$ cat src/rtl/bin2bcd_seq.sv
// Sequential 8-bit binary to 3-digit BCD converter (shift-and-add-3).
// Accepts unsigned (0..255) or two's complement (-128..127) input.
// Converts the magnitude in 8 shift cycles and reports the sign separately.
// The digit and sign outputs only change on the cycle that done pulses.
module bin2bcd_seq (
  input  logic       clk,
  input  logic       rst_n,
  input  logic       start,
  input  logic       sgn_mode,
  input  logic [7:0] din,
  output logic       busy,
  output logic       done,
  output logic       neg,
  output logic [3:0] d_hun,
  output logic [3:0] d_ten,
  output logic [3:0] d_one
);

  typedef enum logic {IDLE = 1'b0, SHIFT = 1'b1} state_t;

  state_t      state, state_nxt;
  logic [11:0] scratch;
  logic [11:0] scratch_adj;
  logic [11:0] scratch_shl;
  logic [7:0]  mag;
  logic [2:0]  cnt;
  logic        neg_int;
  logic        last;

  // A nibble of 5 or more would pass 9 after doubling, so pre-correct it by 3.
  function automatic logic [3:0] add3(input logic [3:0] n);
    return (n >= 4'd5) ? (n + 4'd3) : n;
  endfunction

  // Absolute value of din; -128 (8'h80) maps to 128, which still fits in 8 bits.
  function automatic logic [7:0] magnitude(input logic s, input logic [7:0] d);
    return (s & d[7]) ? (~d + 8'd1) : d;
  endfunction

  // Correction, shift and last-iteration detection for the current SHIFT edge.
  always_comb begin
    scratch_adj = {add3(scratch[11:8]), add3(scratch[7:4]), add3(scratch[3:0])};
    scratch_shl = {scratch_adj[10:0], mag[7]};
    last        = (state == SHIFT) && (cnt == 3'd7);
  end

  // State register.
  always_ff @(posedge clk or negedge rst_n) begin
    if (!rst_n) state <= IDLE;
    else        state <= state_nxt;
  end

  // Next-state logic: start launches a conversion, eight shifts end it.
  always_comb begin
    state_nxt = state;
    case (state)
      IDLE:    if (start) state_nxt = SHIFT;
      SHIFT:   if (last)  state_nxt = IDLE;
      default: state_nxt = IDLE;
    endcase
  end

  // Datapath and registered outputs; results are written only on the final shift.
  always_ff @(posedge clk or negedge rst_n) begin
    if (!rst_n) begin
      scratch <= 12'd0;
      mag     <= 8'd0;
      cnt     <= 3'd0;
      neg_int <= 1'b0;
      busy    <= 1'b0;
      done    <= 1'b0;
      neg     <= 1'b0;
      d_hun   <= 4'd0;
      d_ten   <= 4'd0;
      d_one   <= 4'd0;
    end else begin
      done <= 1'b0;
      case (state)
        IDLE: begin
          if (start) begin
            mag     <= magnitude(sgn_mode, din);
            neg_int <= sgn_mode & din[7];
            scratch <= 12'd0;
            cnt     <= 3'd0;
            busy    <= 1'b1;
          end
        end
        SHIFT: begin
          scratch <= scratch_shl;
          mag     <= {mag[6:0], 1'b0};
          cnt     <= cnt + 3'd1;
          if (last) begin
            d_hun <= scratch_shl[11:8];
            d_ten <= scratch_shl[7:4];
            d_one <= scratch_shl[3:0];
            neg   <= neg_int;
            done  <= 1'b1;
            busy  <= 1'b0;
          end
        end
        default: ;
      endcase
    end
  end

endmodule

$ cat config.mk
export PLATFORM = ihp-sg13g2
export DESIGN_NAME = bin2bcd_seq
export DESIGN_NICKNAME = d
export VERILOG_FILES = /design/src/rtl/bin2bcd_seq.sv
export SDC_FILE = /design/constraint.sdc
export NUM_CORES = 1
export LEC_CHECK = 0
export BUFFER_PORTS_ARGS = -buffer_cell sg13g2_buf_2
export CAP_MARGIN = 40
export CORE_MARGIN = 35
export CORE_UTILIZATION = 48
export DETAILED_ROUTE_END_ITERATION = 6
export PLACE_DENSITY = 0.7
export SLEW_MARGIN = 20
export SYNTH_ARGS = -nofsm -noshare
export SYNTH_HDL_FRONTEND = slang
export SYNTH_SLANG_ARGS = --single-unit
export TNS_END_PERCENT = 5
$ cat constraint.sdc
create_clock -name clk -period 2.4 [get_ports clk]
set_input_delay 0.24 -clock clk [delete_from_list [all_inputs] [get_ports clk]]
set_output_delay 0.24 -clock clk [all_outputs]
set_load 0.005 [all_outputs]
==> flow_summary.toml <==
[synthesis]
synth.top_cell.area_share_pct = 55.0
synth_flop_cell = "dfrbpq_1"
synth_area_leaders = "dfrbpq_1, mux2_1, o21ai_1"
ys_ff_latch = 40
synthCells = 202
synth-simple-area-share_pct = 18.0
yosys_warnings = 1
synth_cell_type_count = 26
yosys-mux-area-fraction_pct = 7.63
syn-num-nets = 214
avgSynthCellArea_um2 = 17.6
synth-seq-area-share_pct = 55.0
synthesis.area_um2 = 3570
synth_xor_area_share_pct = 3.26
synth_comb_area_leader = "simple AND/OR/NAND/NOR gates"
synth_compound_area_share_pct = 12.3
yosysTopAreaCell = "dfrbpq_1"
synthTopCellsByCount = "dfrbpq_1, o21ai_1, nand2_1, mux2_1, nor2_1"
synth.most_common_cell = "dfrbpq_1"

[worst_hold_path]
hold_path_class = "in -> reg"

[global_route]
use_metal4_pct = 0
antenna_found_initial = 0
grt_util_all_layers_pct = 3.55
grt.busiest_layer = "Metal2"
grtUsagemetal2_pct = 8.60
grt_max_degree = 9
grt_pass1_vias = 1502
overflow = 0
use_metal3_pct = 5.89
grt_pass1_wl_um = 9470

[critical_path]
critical_path_required_ns = 2.51
path_class = "reg -> reg"
worstPathCellList = "nand4_1 -> inv_2 -> mux2_1"
timing.reg2reg.setup_slack_ns = 1.26
cp-start-kind = "register"
cp_max_fo = 8
cp_slowest_stage_delay_ns = 0.36
worstPathArrival_ns = 1.26
slowest_stage = "nand4_1"
endpoint_kind = "register"

[placement]
place_area_um2 = 3820
port_buffers = 26
dp_hpwl_um = 4720
dp_slack_ns = 1.24
gp_congestion = 0.507
dp.cells = 234

[final_layout]
multi_input_area_um2 = 1470
antennaDiodeCount = 0
design_area_um2 = 3950
drive_gt1_share_pct = 15.6
num-fill-cells = 380
nets = 257
seqCellArea_um2 = 1960
fin_cells = 243
synthToLayoutAreaGrowth_pct = 10.9

[drt]
routed_wl_um = 6020
drtPass1Iterations = 4
drtIter0Drc = 89
vias_per_cell = 6.02
ant_nets = 0
drc = 0
num_vias = 1462
wl_per_cell_um = 24.8

[timing]
drv_slew = 0
finalClockSkew_ns = 0.00171
drv_fanout = 0
whs_ns = 0.200
fmax_mhz = 874
setup_slack_ns = 1.26
final-hold-violation-count = 0
slew_headroom_pct = 84.7
finalCritPeriodShare_pct = 47.7
setup_viol = 0
fin_setup_tns_ns = 0
rsz0062_at_grt = "no"
worst_pin_slew_ns = 0.383
post-route-min-period_ns = 1.14

[power]
cellPowerDensity_nw_per_um2 = 585
vdd_drop_max_mv = 5.67
p_int_mw = 1.74
clockPowerShare_pct = 11.9
seqPwrFrac_pct = 61.9
power_frac_comb_pct = 26.2
switching_share_pct = 24.8
leakage_nw = 221
power_switching_uw = 572

[clock_tree]
htreeDepth = 3
cts_tree = "built"
cts_resized = 0
cts_hold_buf = 0
clkTransAtPathRegs_ns = 0.04
cts_made_buffers = 9
cts_setup_buffers = 0
cts_root_buffer = "buf_4"
cts_buffer_depth = 2
cts_num_sinks = 40
clk_latency_ns = 0.23

[floorplan]
rows = 22
io_pins = 27
die-area_um2 = 24400
initial_core_util_pct = 49.9
die_y_um = 156
die_w_um = 156
core_area_um2 = 7150
nWellTaps = 0

[run_status]
status = "finished, final reports clean"

[run]
maxCapViolations = 0
[cells in the final DEF, fill, tap and decap left out, drive strengths merged]
| master | Yosys | layout |
|---|---|---|
| nand3 | 13 | 13 |
| a21o | 3 | 3 |
| nand4 | 1 | 1 |
| buf | 9 | 50 |
| dfrbpq | 40 | 40 |
| a22oi | 6 | 6 |
| nand3b | 2 | 2 |
| nor2 | 14 | 14 |
| and2 | 2 | 2 |
| inv | 9 | 9 |
| xor2 | 1 | 1 |
| or3 | 2 | 2 |
| and3 | 1 | 1 |
| nor3 | 2 | 2 |
| a21oi | 9 | 9 |
| nand2b | 2 | 2 |
| nor4 | 1 | 1 |
| mux2 | 15 | 15 |
| nand2 | 27 | 27 |
| o21ai | 28 | 28 |
| nor2b | 8 | 8 |
| xnor2 | 7 | 7 |
[cell families after synthesis]
group / Yosys count
AOI/OAI and AO/OA: 46
xor gates and xnor gates: 8
buffers and inverters: 18
DFF: 40
muxes: 15
and+or+nand+nor: 75
[routing by layer]
layer,routed length [um],part of all wire [%]
Metal5,0,0
Metal4,47,0.78
Metal3,2770,46
Metal2,3200,53
[critical path, delay by kind of cell, from the launching register on]
| family | cells | cell delay (ns) |
|---|---|---|
| multiplexers | 1 | 0.20 |
| flip-flops | 1 | 0.25 |
| buffers and inverters | 1 | 0.22 |
| AND/OR/NAND/NOR | 1 | 0.36 |
[layout make-up]
class	count	area share (%)
Clock buffer	9	3.30
Inverter	9	1.28
Multi-Input combinational cell	144	37.1
Sequential cell	40	49.6
Timing Repair Buffer	41	8.72
[state kept, by name, indices dropped and copies added, names as in the netlist]
signal / cells
scratch: 12
mag: 8
d_hun: 4
d_one: 4
d_ten: 4
cnt: 3
busy: 1
done: 1
neg: 1
neg_int: 1
state: 1
[metrics by stage]
stage	power (mW)	util (%)
2_1_floorplan	1.86	-
3_3_place_gp	2.05	53.5
3_5_place_dp	2.06	53.5
4_1_cts	2.34	55.3
5_1_grt	2.45	55.3
6_report	2.31	55.3
[power by group through the flow]
stage,combinational (mW),clock [mW],sequential [mW]
floorplan,0.453,0,1.40
global placement,0.613,0,1.44
detailed placement,0.621,0,1.44
CTS,0.623,0.283,1.43
global route,0.693,0.304,1.45
finish,0.606,0.276,1.43
[worst paths after layout]
check	startpoint	end	cells past startpoint
worst max-delay path	state$_DFF_PN0_	d_hun[0]$_DFFE_PN0P_	3
worst min-delay path	din[7]	mag[7]$_DFFE_PN0P_	3
worst max register to register	state$_DFF_PN0_	d_hun[0]$_DFFE_PN0P_	3
worst min register to register	d_ten[1]$_DFFE_PN0P_	d_ten[1]$_DFFE_PN0P_	2
max in group asynchronous	rst_n	d_ten[0]$_DFFE_PN0P_	3
min in group asynchronous	rst_n	d_hun[1]$_DFFE_PN0P_	1
(Power assumes the default switching activity.)
